`config.mk`:
```
export PLATFORM = asap7
export DESIGN_NAME = bip_uart_report_flat
export DESIGN_NICKNAME = d
export VERILOG_FILES = /design/src/rtl/bip_uart_report_if.sv /design/src/rtl/bip_uart_report.sv /design/src/flat_wrapper.sv
export SDC_FILE = /design/constraint.sdc
export NUM_CORES = 1
export LEC_CHECK = 0
export BUFFER_PORTS_ARGS = -buffer_cell BUFx3_ASAP7_75t_R
export CAP_MARGIN = 0
export CORE_MARGIN = 1.5
export CORE_UTILIZATION = 40
export CORNER = BC
export DETAILED_ROUTE_END_ITERATION = 10
export GPL_ROUTABILITY_DRIVEN = 0
export RECOVER_POWER = 25
export SYNTH_ARGS = -nofsm -noshare
export SYNTH_HDL_FRONTEND = slang
export SYNTH_SLANG_ARGS = --single-unit
export TNS_END_PERCENT = 10
```
`constraint.sdc`:
```
# times in ps, capacitances in fF
create_clock -name i_clk -period 230 [get_ports i_clk]
set_clock_uncertainty 10 [all_clocks]
set_input_delay 46 -clock i_clk [delete_from_list [all_inputs] [get_ports i_clk]]
set_output_delay 46 -clock i_clk [all_outputs]
set_load 0.5 [all_outputs]
```
`src/rtl/bip_uart_report_if.sv`:
```
// rtl/bip_uart_report_if.sv - halt/result inputs and UART status outputs of the BIP result reporter
interface bip_uart_report_if #(
  parameter int NB_ADDR   = 11,
  parameter int RAM_WIDTH = 16
);
  logic                 i_halt;
  logic [NB_ADDR-1:0]   i_counter;
  logic [RAM_WIDTH-1:0] i_acc;
  logic                 o_tx;
  logic                 o_busy;
  logic                 o_done;

  modport master (
    output i_halt, i_counter, i_acc,
    input  o_tx, o_busy, o_done
  );

  modport slave (
    input  i_halt, i_counter, i_acc,
    output o_tx, o_busy, o_done
  );
endinterface

```
`src/rtl/bip_uart_report.sv`:
```
// rtl/bip_uart_report.sv - on CPU halt, sends cycle count and accumulator once as an 8N1 UART frame
// Optional trailing XOR checksum byte is enabled by defining BIP_REPORT_CHKSUM_EN.
module bip_uart_report #(
  parameter int NB_ADDR   = 11,
  parameter int RAM_WIDTH = 16,
  parameter int CLK_FREQ  = 100000000,
  parameter int BAUD_RATE = 9600
) (
  input logic               i_clk,
  input logic               i_rst,
  bip_uart_report_if.slave  bus
);
  localparam int DIV = CLK_FREQ / BAUD_RATE;
  localparam int CW  = (DIV > 1) ? $clog2(DIV) : 1;
  localparam logic [CW-1:0] BAUD_LAST = CW'(DIV - 1);
`ifdef BIP_REPORT_CHKSUM_EN
  localparam logic [2:0] LAST_BYTE = 3'd5;
`else
  localparam logic [2:0] LAST_BYTE = 3'd4;
`endif

  typedef enum logic [2:0] {IDLE, START, DATA, STOP, DONE} state_t;

  state_t               state;
  state_t               state_next;
  logic                 halt_q;
  logic [CW-1:0]        baud_cnt;
  logic [2:0]           bit_idx;
  logic [2:0]           byte_idx;
  logic [15:0]          cnt_lat;
  logic [15:0]          acc_lat;
  logic [NB_ADDR-1:0]   counter_in;
  logic [RAM_WIDTH-1:0] acc_in;
  logic [15:0]          cnt_ext;
  logic [15:0]          acc_ext;
  logic [7:0]           cur_byte;
  logic                 trigger;
  logic                 baud_wrap;
  logic                 tx_next;
  logic                 tx_reg;
  logic                 busy_reg;
  logic                 done_reg;
`ifdef BIP_REPORT_CHKSUM_EN
  logic [7:0]           chk_lat;
`endif

  assign counter_in = bus.i_counter;
  assign acc_in     = bus.i_acc;
  assign cnt_ext    = 16'(counter_in);
  assign acc_ext    = 16'(acc_in);

  assign bus.o_tx   = tx_reg;
  assign bus.o_busy = busy_reg;
  assign bus.o_done = done_reg;

  always_comb begin
    cur_byte = 8'hA5;
    case (byte_idx)
      3'd1:    cur_byte = cnt_lat[15:8];
      3'd2:    cur_byte = cnt_lat[7:0];
      3'd3:    cur_byte = acc_lat[15:8];
      3'd4:    cur_byte = acc_lat[7:0];
`ifdef BIP_REPORT_CHKSUM_EN
      3'd5:    cur_byte = chk_lat;
`endif
      default: cur_byte = 8'hA5;
    endcase
  end

  always_ff @(posedge i_clk or posedge i_rst) begin
    if (i_rst) begin
      state <= IDLE;
    end else begin
      state <= state_next;
    end
  end

  // tx_next describes the current bit; registering it keeps o_tx glitch-free at a one-cycle lag
  always_comb begin
    state_next = state;
    trigger    = 1'b0;
    tx_next    = 1'b1;
    baud_wrap  = (baud_cnt == BAUD_LAST);
    case (state)
      IDLE: begin
        if (bus.i_halt && !halt_q && !done_reg) begin
          trigger    = 1'b1;
          state_next = START;
        end
      end
      START: begin
        tx_next = 1'b0;
        if (baud_wrap) state_next = DATA;
      end
      DATA: begin
        tx_next = cur_byte[bit_idx];
        if (baud_wrap && (bit_idx == 3'd7)) state_next = STOP;
      end
      STOP: begin
        if (baud_wrap) state_next = (byte_idx == LAST_BYTE) ? DONE : START;
      end
      DONE:    state_next = DONE;
      default: state_next = IDLE;
    endcase
  end

  always_ff @(posedge i_clk or posedge i_rst) begin
    if (i_rst) begin
      halt_q   <= 1'b0;
      tx_reg   <= 1'b1;
      busy_reg <= 1'b0;
      done_reg <= 1'b0;
      baud_cnt <= '0;
      bit_idx  <= 3'd0;
      byte_idx <= 3'd0;
      cnt_lat  <= 16'd0;
      acc_lat  <= 16'd0;
`ifdef BIP_REPORT_CHKSUM_EN
      chk_lat  <= 8'd0;
`endif
    end else begin
      halt_q <= bus.i_halt;
      tx_reg <= tx_next;
      if (trigger) begin
        cnt_lat  <= cnt_ext;
        acc_lat  <= acc_ext;
        busy_reg <= 1'b1;
        baud_cnt <= '0;
        bit_idx  <= 3'd0;
        byte_idx <= 3'd0;
`ifdef BIP_REPORT_CHKSUM_EN
        chk_lat  <= 8'hA5 ^ cnt_ext[15:8] ^ cnt_ext[7:0] ^ acc_ext[15:8] ^ acc_ext[7:0];
`endif
      end else if (state inside {START, DATA, STOP}) begin
        baud_cnt <= baud_wrap ? '0 : baud_cnt + CW'(1);
        if (baud_wrap && (state == DATA)) bit_idx <= bit_idx + 3'd1;
        if (baud_wrap && (state == STOP) && (byte_idx != LAST_BYTE)) byte_idx <= byte_idx + 3'd1;
      end
      if ((state_next == DONE) && (state != DONE)) begin
        busy_reg <= 1'b0;
        done_reg <= 1'b1;
      end
    end
  end
endmodule

```
`src/flat_wrapper.sv`:
```
// flat-port wrapper written by rule: the top's interface ports become plain ports
module bip_uart_report_flat 
#(
  parameter int NB_ADDR   = 11,
  parameter int RAM_WIDTH = 16,
  parameter int CLK_FREQ  = 100000000,
  parameter int BAUD_RATE = 9600
)
  (i_clk, i_rst, bus_i_halt, bus_i_counter, bus_i_acc, bus_o_tx, bus_o_busy, bus_o_done);
  bip_uart_report_if #(.NB_ADDR(NB_ADDR), .RAM_WIDTH(RAM_WIDTH)) bus_i ();
  input logic i_clk;
  input logic i_rst;
  input wire logic [$bits(bus_i.i_halt)-1:0] bus_i_halt;
  input wire logic [$bits(bus_i.i_counter)-1:0] bus_i_counter;
  input wire logic [$bits(bus_i.i_acc)-1:0] bus_i_acc;
  output wire logic [$bits(bus_i.o_tx)-1:0] bus_o_tx;
  output wire logic [$bits(bus_i.o_busy)-1:0] bus_o_busy;
  output wire logic [$bits(bus_i.o_done)-1:0] bus_o_done;
  assign bus_i.i_halt = bus_i_halt;
  assign bus_i.i_counter = bus_i_counter;
  assign bus_i.i_acc = bus_i_acc;
  assign bus_o_tx = bus_i.o_tx;
  assign bus_o_busy = bus_i.o_busy;
  assign bus_o_done = bus_i.o_done;
  bip_uart_report #(.NB_ADDR(NB_ADDR), .RAM_WIDTH(RAM_WIDTH), .CLK_FREQ(CLK_FREQ), .BAUD_RATE(BAUD_RATE)) u_core (.i_clk(i_clk), .i_rst(i_rst), .bus(bus_i));
endmodule
```
== Yosys cells after proc, flatten, opt, wreduce, memory -nomap -nowiden ==
Cells that the tools add are included.
Word-level totals
  input bits: 30
  output and inout bits: 3
  bits in registers: 54
  logic and storage cells: 67
Cells by class
  reductions and logical operators: 17
  magnitude comparators: 1
  $add $sub $neg: 3
  multiplexer cells: 23
  equality and inequality tests: 13
Operators by type and width (number)
  $mux 14: 3
  $mux 3: 11
  $pmux 8 s4: 1
  $pmux 3 s5: 1
  $add 14x1->14 const B: 1
  $eq 14x14->1 const B: 1
  $eq 3x2->1 const B: 4
  $eq 3x3->1 const B: 4
  $reduce_bool 2->1: 4
  $logic_and 1x1->1: 7
  $add 3x1->3 const B: 2
  $eq 3x1->1 const B: 2
  $ne 3x3->1 const B: 2
  $mux 1: 5
  $lt 3x4->1 const B: 1
  $reduce_and 2->1: 2
  $bmux 1 s3: 1
  $logic_not 3->1: 1
  $reduce_bool 3->1: 1
  $logic_not 1->1: 2
  $pmux 1 s2: 1

== Longest topological paths before layout ==
Gate-level depths: netlist (run 1).
  depth in word-level cells: 8
  mapped depth: 8
  mapped depth without buffers: 6

== Worst setup path after synthesis (run 1) ==
OpenSTA, ideal clock, no wires.
  path kind: register to register
  start point: register u_core.baud_cnt[0]
  end point: register u_core.baud_cnt[13]
  setup slack: -29.2 ps
  clock period less this slack: 259.2 ps
  setup time: 14.5 ps
  stages on the path, launching flop included: 7
  path buffers: 0
  arrival time: 234.6 ps
  required time: 205.5 ps
  cell sequence: DFFASRHQNx1 OR4x1 OR5x1 OR4x1 OR4x1 XOR2x2 AND2x4
Between the ends
  cells in the longest elaborated chain, start to end: 4
  elaborated cells on any way between the ends: 5
  those cells by class: add/sub: 1; eq/ne: 1; mux: 3
Ends and longest elaborated chain
  start, declared: line bip_uart_report.sv:27  | logic [CW-1:0] baud_cnt;
  start signal, assigned: line bip_uart_report.sv:135  | baud_cnt <= baud_wrap ? '0 : baud_cnt + CW'(1);
  $add 14x1->14 / $eq 14x14->1 (equally long branches): line bip_uart_report.sv:135, bip_uart_report.sv:83
  $mux 14 (*): line bip_uart_report.sv:135
  $mux 14 (*): line bip_uart_report.sv:134  | end else if (state inside {START, DATA, STOP}) begin
  $mux 14 (*): line bip_uart_report.sv:124  | if (trigger) begin
Every way passes the cells marked *; elsewhere a longest branch is shown, timed or not. The select of a mux whose other input is x is not followed.
A chain may end at the register's enable or synchronous reset.

== Worst setup path after layout (run 1) ==
  start point: register u_core.baud_cnt[1]
  end point: register u_core.baud_cnt[13]
Same word-level chain as after synthesis.

==> results.py, run 1 <==
metrics = {
    "setup_path": {
        "worstRegToRegCells": 6,
        "start_kind": "flip-flop",
        "critPathKind": "reg2reg",
        "r2r-start": "u_core.baud_cnt[1]",
        "worstPathMaxFanout": 3,
        "timing.rr.end": "u_core.baud_cnt[13]",
        "crit_path_end_kind": "flip-flop",
        "cp.required_ps": 251,
        "critPathArrivalTime_ps": 250,
        "r2r_slack_ps": 1,
    },
    "global_routing": {
        "grt_pass1_wl_mm": 1.36,
        "grt_pass1_vias": 2728,
        "grt_max_degree": 71,
        "overflow": 0,
        "grt_usage_pct": 5.81,
    },
    "route": {
        "wl_m2_um": 386,
        "wl_m4_um": 48,
        "ant_nets": 0,
        "viasPerCell": 6.17,
        "via_count": 3024,
        "wl_um": 830,
        "drc_errors": 0,
        "routed-wl-m3_um": 372,
        "wl_per_cell_um": 1.69,
        "firstDrtPassIters": 3,
        "drt_iter0_markers": 114,
    },
    "timing": {
        "fmax_mhz": 4370,
        "drv_slew": 0,
        "relSlewSlack_pct": 63.4,
        "hold_violations": 0,
        "period_needed_ps": 229,
        "timing.final.crit_share_pct": 99.4,
        "rsz0062_at_grt": "yes",
        "tightest_slew_ps": 117,
        "setup_violations": 0,
    },
    "yosys": {
        "synthCells": 290,
        "synth-seq-cells": 54,
        "yosys_most_used_dff": "DFFASRHQNx1",
        "synth.cell_area_um2": 42.4,
        "postSynthAreaPerCell_um2": 0.146,
        "async_reset_ff_share_pct": 100,
        "synth.distinct_cells": 27,
        "synth-seq-area-share_pct": 48.3,
        "yosys_warnings": 1,
    },
    "clock_tree": {
        "root_buffer": "BUFx2",
        "cts_tree": "done",
        "clock_latency_ps": 44,
        "clkSinkCount": 54,
        "cts_max_level": 2,
        "clk_path_buf_depth": 2,
        "clk_pin_slew_ps": 34,
        "cts_resized": 0,
        "cts_buffers": 5,
    },
    "pwr": {
        "powerDensity_mw_per_mm2": 9170,
        "power_w": 0.000490,
        "max-vdd-ir-drop_mv": 2.99,
        "p_leak_nw": 32.4,
    },
    "floorplan": {
        "die_h_um": 13.3,
        "rows": 37,
        "start_util_pct": 41.3,
        "dieWidth_um": 13.3,
        "core_um2": 102,
        "fp.dieArea_um2": 177,
        "io_pins": 33,
    },
    "run": {
        "drv_cap": 0,
    },
    "cells_and_area": {
        "finalCoreUtilization_pct": 52.1,
        "synthToLayoutAreaGrowth_pct": 26.1,
        "fin_nets": 445,
        "layout-drive-gt1-share_pct": 38.0,
        "nFillCells": 570,
        "diodes": 0,
    },
    "run_status": {
        "status": "finished, final reports clean",
    },
    "hold_path": {
        "whs_path_depth": 2,
        "hold_path_class": "in2reg",
        "worstHoldEndpoint": "u_core.cnt_lat[4]",
        "min-delay-start": "bus_i_counter[4]",
    },
    "place": {
        "hpwl_um": 601,
        "port_buffers": 32,
    },
}
[cell usage in the layout, fill, tap and decap left out]
cell type,count
NAND2x1,35
AND2x4,1
BUFx8,1
AO32x1,2
OA221x2,1
BUFx12,1
AO21x1,12
OAI21x1,5
OR5x1,5
AOI21x1,1
DFFASRHQNx1,54
OA33x2,1
OA21x2,30
BUFx6f,2
BUFx3,57
OA211x2,3
OR3x1,24
INVx1,22
AND3x1,9
BUFx2,29
AOI22x1,1
TIEHIx1,54
XNOR2x2,6
AND2x2,16
OR2x2,4
OR4x1,16
NOR2x1,9
AND5x1,2
AND4x1,6
XOR2x2,5
OR4x2,1
AOI211x1,1
[logic make-up (layout without fill, tap and decap cells)]
family	Yosys count	count (layout)	share of synthesized area (%)
DFF	54	54	48.3
buffers and inverters	39	112	5.20
AOI/OAI and AO/OA	57	57	14.4
other	1	54	0.103
xor gates and xnor gates	11	11	4.16
and+or+nand+nor	128	128	27.8
[registers in the layout, indices dropped and copies added (netlist names)]
name	flops
u_core.baud_cnt	14
u_core.halt_q	1
u_core.bus.o_done	1
u_core.bus.o_busy	1
u_core.acc_lat	16
u_core.bit_idx	3
u_core.byte_idx	3
u_core.state	3
u_core.cnt_lat	11
u_core.bus.o_tx	1
[synth_stat cells, types with 3 or more instances]
| cell type | count | area (µm²) |
|---|---|---|
| INVx1 | 22 | 0.962 |
| OR2x2 | 4 | 0.350 |
| AO21x1 | 12 | 1.05 |
| XOR2x2 | 5 | 0.802 |
| NAND2x1 | 35 | 3.06 |
| OR3x1 | 24 | 2.10 |
| OR5x1 | 5 | 0.583 |
| NOR2x1 | 9 | 0.787 |
| DFFASRHQNx1 | 54 | 20.5 |
| AND3x1 | 9 | 0.787 |
| AND4x1 | 6 | 0.612 |
| OA21x2 | 30 | 3.06 |
| OAI21x1 | 5 | 0.583 |
| BUFx2 | 17 | 1.24 |
| OR4x1 | 17 | 1.74 |
| OA211x2 | 3 | 0.350 |
| XNOR2x2 | 6 | 0.962 |
| AND2x2 | 16 | 1.40 |
[critical path, cell delays in order, from the launching register on]
cell and delay, ps:
DFFASRHQNx1 51, OR4x1 31, OR5x1 30, OR4x1 31, OR4x1 26, XOR2x2 25, AND2x4 13
[final cells by class]
type | count | area, µm² | share of cell area (%)
sequential | 54 | 20.5 | 38.3
multi-input combinational | 196 | 19.7 | 36.8
timing repair buffer | 82 | 6.95 | 13.0
tie | 54 | 2.36 | 4.42
tap | 74 | 2.16 | 4.04
inverter | 22 | 0.962 | 1.80
clock buffer | 8 | 0.846 | 1.58
[per-stage QoR]
| step | cell area [µm²] | std cells | hold WS [ps] | TNS (ps) | worst slack [ps] |
|---|---|---|---|---|---|
| floorplan | 44.7 | 343 | 26.0 | -69.0 | -23.9 |
| detailed placement | 51.0 | 460 | 28.8 | 0 | 4.56 |
| global route | 53.4 | 490 | 0.147 | -7.07 | -4.20 |
| finish | 53.4 | 490 | 2.69 | 0 | 1.40 |
| global placement | 51.0 | 460 | 28.5 | 0 | 5.47 |
| CTS | 52.0 | 470 | 1.20 | 0 | 0.378 |
[timing repair]
item / 4_1_cts / 5_1_grt
setup buffers: 0 / 2
hold buffers: 2 / 18
endpoints found under the setup margin: 1 / 3
endpoints found under the hold margin: 1 / 18
pin swaps: 4 / 5
[where the power goes]
group / switching, W / internal, W
sequential: 0.000000111 / 0.000258
combinational: 0.0000206 / 0.0000185
clock: 0.000108 / 0.0000846
[worst max path at each step]
stage | startpoint | endpoint | slack [ps]
floorplan | u_core.baud_cnt[0] | u_core.baud_cnt[13] | -24
global placement | u_core.baud_cnt[2] | u_core.baud_cnt[13] | 5
detailed placement | u_core.baud_cnt[2] | u_core.baud_cnt[13] | 5
CTS | u_core.baud_cnt[1] | u_core.bit_idx[2] | 0.4
global route | u_core.baud_cnt[2] | u_core.baud_cnt[13] | -4
finish | u_core.baud_cnt[1] | u_core.baud_cnt[13] | 1
[routing by layer]
metal	share of wire, %	vias up	GRT usage (%)
M3	45	109	9.94
M2	47	1695	15.5
M4	5.8	24	1.71
M7	0	-	0
M5	2.8	0	1.53
M1	-	1196	-
M6	0	0	0
Note: power is estimated with default switching activity, not from simulation.
==> inputs of run 2 (changes only) <==
--- a/config.mk
+++ b/config.mk
@@ -5,6 +5,7 @@
 export SDC_FILE = /design/constraint.sdc
 export NUM_CORES = 1
 export LEC_CHECK = 0
+export ABC_AREA = 1
 export BUFFER_PORTS_ARGS = -buffer_cell BUFx3_ASAP7_75t_R
 export CAP_MARGIN = 0
 export CORE_MARGIN = 1.5
==> results.py, run 2 <==
metrics = {
    "yosys": {
        "synth-simple-area-share_pct": 28.6,
        "synthAdderAreaFrac_pct": 0,
        "synth_compound_area_share_pct": 18.3,
        "synth_top_area_cell": "DFFASRHQNx1",
        "synth_comb_area_leader": "simple AND/OR/NAND/NOR gates",
        "synth.top_cells.by_area": "DFFASRHQNx1 44%, AO21x1 6.8%, NAND2x1 5.9%",
        "synth-seq-area-share_pct": 44.3,
        "synth_xor_area_share_pct": 1.04,
        "postSynthAreaPerCell_um2": 0.138,
        "synthTopCellsByCount": "54 x DFFASRHQNx1, 52 x INVx1, 36 x AO21x1",
        "yosys_warnings": 1,
        "synthCells": 335,
        "synthMostInstantiatedCell": "DFFASRHQNx1",
        "synth.cell_area_um2": 46.2,
        "synth.distinct_cells": 35,
        "synth-seq-cells": 54,
        "async_reset_ff_share_pct": 100,
        "yosys_most_used_dff": "DFFASRHQNx1",
        "yosysTopAreaCellShare_pct": 44.3,
    },
    "global_routing": {
        "grt_usage_pct": 5.61,
        "grt_pass1_wl_mm": 1.44,
        "overflow": 0,
        "grt_pass1_vias": 2993,
        "grt_max_degree": 23,
    },
    "floorplan": {
        "start_util_pct": 41.1,
        "io_pins": 33,
        "rows": 39,
        "die_h_um": 13.7,
        "core_um2": 113,
        "dieWidth_um": 13.7,
        "fp.dieArea_um2": 189,
    },
    "hold_path": {
        "hold_path_class": "in2async",
    },
    "pwr": {
        "p_comb_share_pct": 7.8,
        "power_w": 0.000494,
        "p_leak_nw": 29.7,
        "p_int_w": 0.000357,
        "power_frac_seq_pct": 45.9,
        "p_sw_share_pct": 27.8,
        "powerDensity_mw_per_mm2": 8900,
        "max-vdd-ir-drop_mv": 3.90,
        "power_frac_clock_pct": 46.4,
        "p_sw_w": 0.000137,
    },
    "timing": {
        "timing.hold.ws_ps": -0.523,
        "relSlewSlack_pct": 77.8,
        "period_needed_ps": 215,
        "hold_violations": 1,
        "setup_violations": 0,
        "drv_slew": 0,
        "tightest_slew_ps": 71.2,
        "timing.final.crit_share_pct": 93.3,
        "fmax_mhz": 4660,
        "tns_ps": 0,
        "rsz0062_at_grt": "no",
    },
    "setup_path": {
        "start_kind": "flip-flop",
        "crit_buf_inv": 0,
        "cp_top_family": "simple AND/OR/NAND/NOR gates",
        "critPathKind": "reg2reg",
        "critPathArrivalTime_ps": 236,
        "cpMostUsedCell": "NAND2x1",
        "crit_chain": "OR4x2 > NOR2x1 > NAND2x1 > NOR2x2 > NAND2x1 > OA21x2 > AOI21x1",
        "slowest_delay_ps": 53,
        "crit_path_end_kind": "flip-flop",
        "cp.required_ps": 252,
        "cp_slowest_cell": "DFFASRHQNx1",
        "worstPathMaxFanout": 6,
    },
    "clock_tree": {
        "cts_max_level": 2,
        "cts_resized": 0,
        "clk_path_buf_depth": 2,
        "cts_tree": "done",
        "clock_latency_ps": 45,
        "clkSinkCount": 54,
        "clk_pin_slew_ps": 23,
        "root_buffer": "BUFx4",
        "cts_buffers": 5,
    },
    "route": {
        "drc_errors": 0,
        "wl_um": 852,
        "firstDrtPassIters": 3,
        "viasPerCell": 6.03,
        "ant_nets": 0,
        "drt_iter0_markers": 66,
        "via_count": 3117,
        "wl_per_cell_um": 1.65,
    },
    "cells_and_area": {
        "diodes": 0,
        "top_register": "u_core.acc_lat",
        "nFillCells": 612,
        "reg_top3": "u_core.acc_lat x16, u_core.baud_cnt x14, u_core.cnt_lat x11",
        "largest_reg_flops": 16,
        "layout_common_cells": "54 x DFFASRHQNx1, 54 x TIEHIx1, 52 x INVx1",
        "synthToLayoutAreaGrowth_pct": 20.0,
        "fin_nets": 468,
        "layout-drive-gt1-share_pct": 21.2,
    },
    "run_status": {
        "status": "finished, violations left",
        "failed_checks": "hold timing",
    },
    "place": {
        "port_buffers": 32,
        "hpwl_um": 669,
    },
    "run": {
        "drv_cap": 0,
    },
}
==> run 2: changes by cell type in the layout (fill, tap and decap cells not counted), sizes merged, moves of 8 or more <==
cell,delta
INV,+33
BUF,-26
AO21,+25
OA21,-25
NOR2,+24
OR3,-22
AND3,+17
OR4,-13
AOI21,+12
NAND3,+10
NOR3,+8
==> run 2: worst paths after layout <==
check / from / end / slack, ps / depth (start not counted)
worst max-delay path: u_core.baud_cnt[1] / u_core.baud_cnt[13] / 15 / 7
worst min-delay path: i_rst / u_core.cnt_lat[7] / -0.5 / 3
worst max register to register: u_core.baud_cnt[1] / u_core.baud_cnt[13] / 15 / 7
worst min register to register: u_core.bus.o_done / u_core.bus.o_done / 30 / 1
max in group asynchronous: i_rst / u_core.bus.o_tx / 135 / 4
min in group i_clk: bus_i_counter[2] / u_core.cnt_lat[2] / 0.9 / 2
==> run 2: final cells by class <==
cell class,instances,area (µm²),area share (%)
well taps,78,2.27,4.10
tie cells,54,2.36,4.26
clock inverters,1,0.0729,0.131
inverters,54,2.41,4.34
flip-flops and latches,54,20.5,36.9
multi-input cells,212,22.1,39.9
repair buffers,57,4.78,8.62
clock buffers,7,0.977,1.76
==> run 2: timing repair <==
item,CTS,global route
setup buffers,0,0
hold buffers,7,3
hold endpoints to repair,7,3
==> run 2: power groups by stage <==
stage	logic (W)	registers [W]	clock network, W
2_1_floorplan	0.0000167	0.000235	0
3_3_place_gp	0.0000354	0.000234	0
3_5_place_dp	0.0000356	0.000234	0
4_1_cts	0.0000383	0.000226	0.000232
5_1_grt	0.0000409	0.000226	0.000241
6_report	0.0000383	0.000226	0.000229
==> run 2: logic make-up after synthesis <==
group | Yosys count
xor gates and xnor gates | 3
DFF | 54
and+or+nand+nor | 130
other | 1
AOI/OAI and AO/OA | 79
buffers and inverters | 68
==> run 2: layer usage <==
metal  routed length (µm)  up-vias  global-route usage (%)
M1                      -     1245                       -
M2                    388     1751                    13.9
M3                    398      100                    10.5
M4                     41       21                    1.53
M5                     24        0                    1.52
M6                      0        0                       0
M7                      0        -                       0
==> run 2: stage by stage <==
step                      instances  instance area, µm²  utilization (%)  setup slack, ps
after global placement          499                53.8             47.8             21.3
after global routing            517                55.5             49.3             7.25
final                           517                55.5             49.3             15.5
after detailed placement        499                53.8             47.8             18.8
after CTS                       514                55.4             49.2             16.2
after floorplan                 388                48.5                -             27.6
==> run 2: worst reg2reg max path: stages (launching register included) <==
cell and delay [ps]:
DFFASRHQNx1 53, OR4x2 44, NOR2x1 15, NAND2x1 19, NOR2x2 17, NAND2x1 16
OA21x2 21, AOI21x1 8
==> inputs of run 3 (changes only) <==
--- a/config.mk
+++ b/config.mk
@@ -5,7 +5,7 @@
 export SDC_FILE = /design/constraint.sdc
 export NUM_CORES = 1
 export LEC_CHECK = 0
-export ABC_AREA = 1
+export ABC_AREA = 0
 export BUFFER_PORTS_ARGS = -buffer_cell BUFx3_ASAP7_75t_R
 export CAP_MARGIN = 0
 export CORE_MARGIN = 1.5
@@ -13,6 +13,7 @@
 export CORNER = BC
 export DETAILED_ROUTE_END_ITERATION = 10
 export GPL_ROUTABILITY_DRIVEN = 0
+export PLACE_DENSITY = 0.61
 export RECOVER_POWER = 25
 export SYNTH_ARGS = -nofsm -noshare
 export SYNTH_HDL_FRONTEND = slang
==> results.py, run 3 (synthesis gave the netlist of run 1 again) <==
metrics = {
    "place": {
        "port_buffers": 32,
        "place_ws_ps": 4.56,
        "dpl_cell_area_um2": 50.9,
        "dp.cells": 460,
        "hpwl_um": 606,
    },
    "global_routing": {
        "m4_usage_pct": 1.97,
        "grt_usage_pct": 5.90,
        "grt-busiest-layer": "M2",
        "grtUsagem2_pct": 14.7,
        "use_m3_pct": 10.7,
        "grt_pass1_vias": 2959,
        "grt_pass1_wl_mm": 1.39,
        "grt_max_degree": 71,
        "overflow": 0,
    },
    "cells_and_area": {
        "diodes": 0,
        "largest_reg_flops": 16,
        "reg_top3": "u_core.acc_lat x16, u_core.baud_cnt x14, u_core.cnt_lat x11",
        "finalInstanceArea_um2": 54.3,
        "layout-drive-gt1-share_pct": 40.2,
        "final_common_cell": "BUFx3",
        "layout_common_cells": "55 x BUFx3, 54 x DFFASRHQNx1, 54 x TIEHIx1",
        "synthToLayoutAreaGrowth_pct": 28.2,
        "fin_nets": 454,
        "top_register": "u_core.acc_lat",
        "layout.cells.non_filler": 499,
    },
    "route": {
        "wl_m2_um": 360,
        "wl_per_cell_um": 1.71,
        "wl_um": 852,
        "routed-wl-m3_um": 390,
        "wl_m4_um": 77,
        "drc_errors": 0,
        "ant_nets": 0,
        "drt_iter0_markers": 78,
        "via_count": 3126,
        "firstDrtPassIters": 3,
        "viasPerCell": 6.26,
    },
    "clock_tree": {
        "cts_tree": "done",
        "cts_max_level": 2,
        "clock_latency_ps": 46,
        "clk_path_buf_depth": 2,
        "clk_pin_slew_ps": 40,
        "root_buffer": "BUFx2",
        "cts_buffers": 5,
        "clkSinkCount": 54,
    },
    "timing": {
        "relSlewSlack_pct": 66.7,
        "timing.hold.ws_ps": 4.46,
        "drv_slew": 0,
        "setup_violations": 0,
        "tightest_slew_ps": 107,
        "timing.final.crit_share_pct": 99.4,
        "fin_ws_ps": 1.37,
        "tns_ps": 0,
        "fmax_mhz": 4370,
        "rsz0062_at_grt": "yes",
        "hold_violations": 0,
        "period_needed_ps": 229,
    },
    "setup_path": {
        "cp_top_family": "simple AND/OR/NAND/NOR gates",
        "worstPathMaxFanout": 5,
        "crit_buf_inv": 0,
        "critPathArrivalTime_ps": 251,
        "slowest_delay_ps": 58,
        "start_kind": "flip-flop",
        "critPathKind": "reg2reg",
        "cp.required_ps": 252,
        "cp_slowest_cell": "DFFASRHQNx1",
        "crit_chain": "OR5x1 > OR5x1 > OR4x1 > XOR2x2 > AND2x2",
        "crit_path_end_kind": "flip-flop",
        "cpMostUsedCell": "OR5x1",
    },
    "floorplan": {
        "rows": 37,
        "die_h_um": 13.3,
        "fp.dieArea_um2": 177,
        "dieWidth_um": 13.3,
        "start_util_pct": 41.3,
        "io_pins": 33,
        "core_um2": 102,
    },
    "pwr": {
        "p_leak_nw": 33.4,
        "max-vdd-ir-drop_mv": 3.01,
        "powerDensity_mw_per_mm2": 8620,
    },
    "hold_path": {
        "hold_path_class": "in2async",
    },
    "run": {
        "drv_cap": 0,
    },
    "run_status": {
        "status": "finished, final reports clean",
    },
}
==> run 3: repair_timing <==
item	4_1_cts	5_1_grt
gates resized for setup	0	8
endpoints found under the hold margin	33	0
endpoints found under the setup margin	2	15
pin swaps	4	3
hold buffers	30	0
setup buffers	0	0
gates cloned	0	1
==> run 3: layout make-up <==
cell class,instances,area (µm²)
Sequential cell,54,20.5
Multi-Input combinational cell,196,19.9
Tie cell,54,2.36
Clock inverter,3,0.292
Clock buffer,5,0.365
Timing Repair Buffer,91,7.79
Inverter,22,0.962
Fill cell,565,48.2
Tap cell,74,2.16
==> run 3: power breakdown <==
group	internal, W	leakage, nW	switching [W]	total, W
sequential	0.000258	6.39	0.0000000981	0.000258
combinational	0.0000211	26.6	0.0000218	0.0000429
clock	0.0000418	0.446	0.000125	0.000167
total	0.000321	33.4	0.000147	0.000468
==> run 3: worst paths after layout <==
check                                    start                  to  slack, ps  cells after the start
max                        u_core.baud_cnt[11]   u_core.bit_idx[2]          1                      5
min                                      i_rst   u_core.cnt_lat[3]          4                      3
max reg2reg                u_core.baud_cnt[11]   u_core.bit_idx[2]          1                      5
min reg2reg                  u_core.bus.o_busy   u_core.bus.o_busy         28                      1
max in group asynchronous                i_rst  u_core.baud_cnt[5]        123                      4
min in group i_clk                  bus_i_halt       u_core.halt_q         11                      3
==> run 3: metrics by stage <==
| step | utilization (%) | total power [W] |
|---|---|---|
| 5_1_grt | 53.0 | 0.000482 |
| 6_report | 53.0 | 0.000468 |
| 2_1_floorplan | - | 0.000281 |
| 3_5_place_dp | 49.7 | 0.000298 |
| 4_1_cts | 52.5 | 0.000471 |
| 3_3_place_gp | 49.7 | 0.000298 |
==> run 3: layer usage <==
layer / part of all wire, % / vias to the layer above
M2: 42 / 1744
M3: 46 / 144
M4: 9.0 / 24
M6: 0 / 0
M7: 0 / -
M1: - / 1214
M5: 2.8 / 0
==> run 3: worst register-to-register path, stage delays in order, from the launching register on <==
cell and delay, ps:
DFFASRHQNx1 58, OR5x1 38, OR5x1 42, OR4x1 30, XOR2x2 25, AND2x2 14
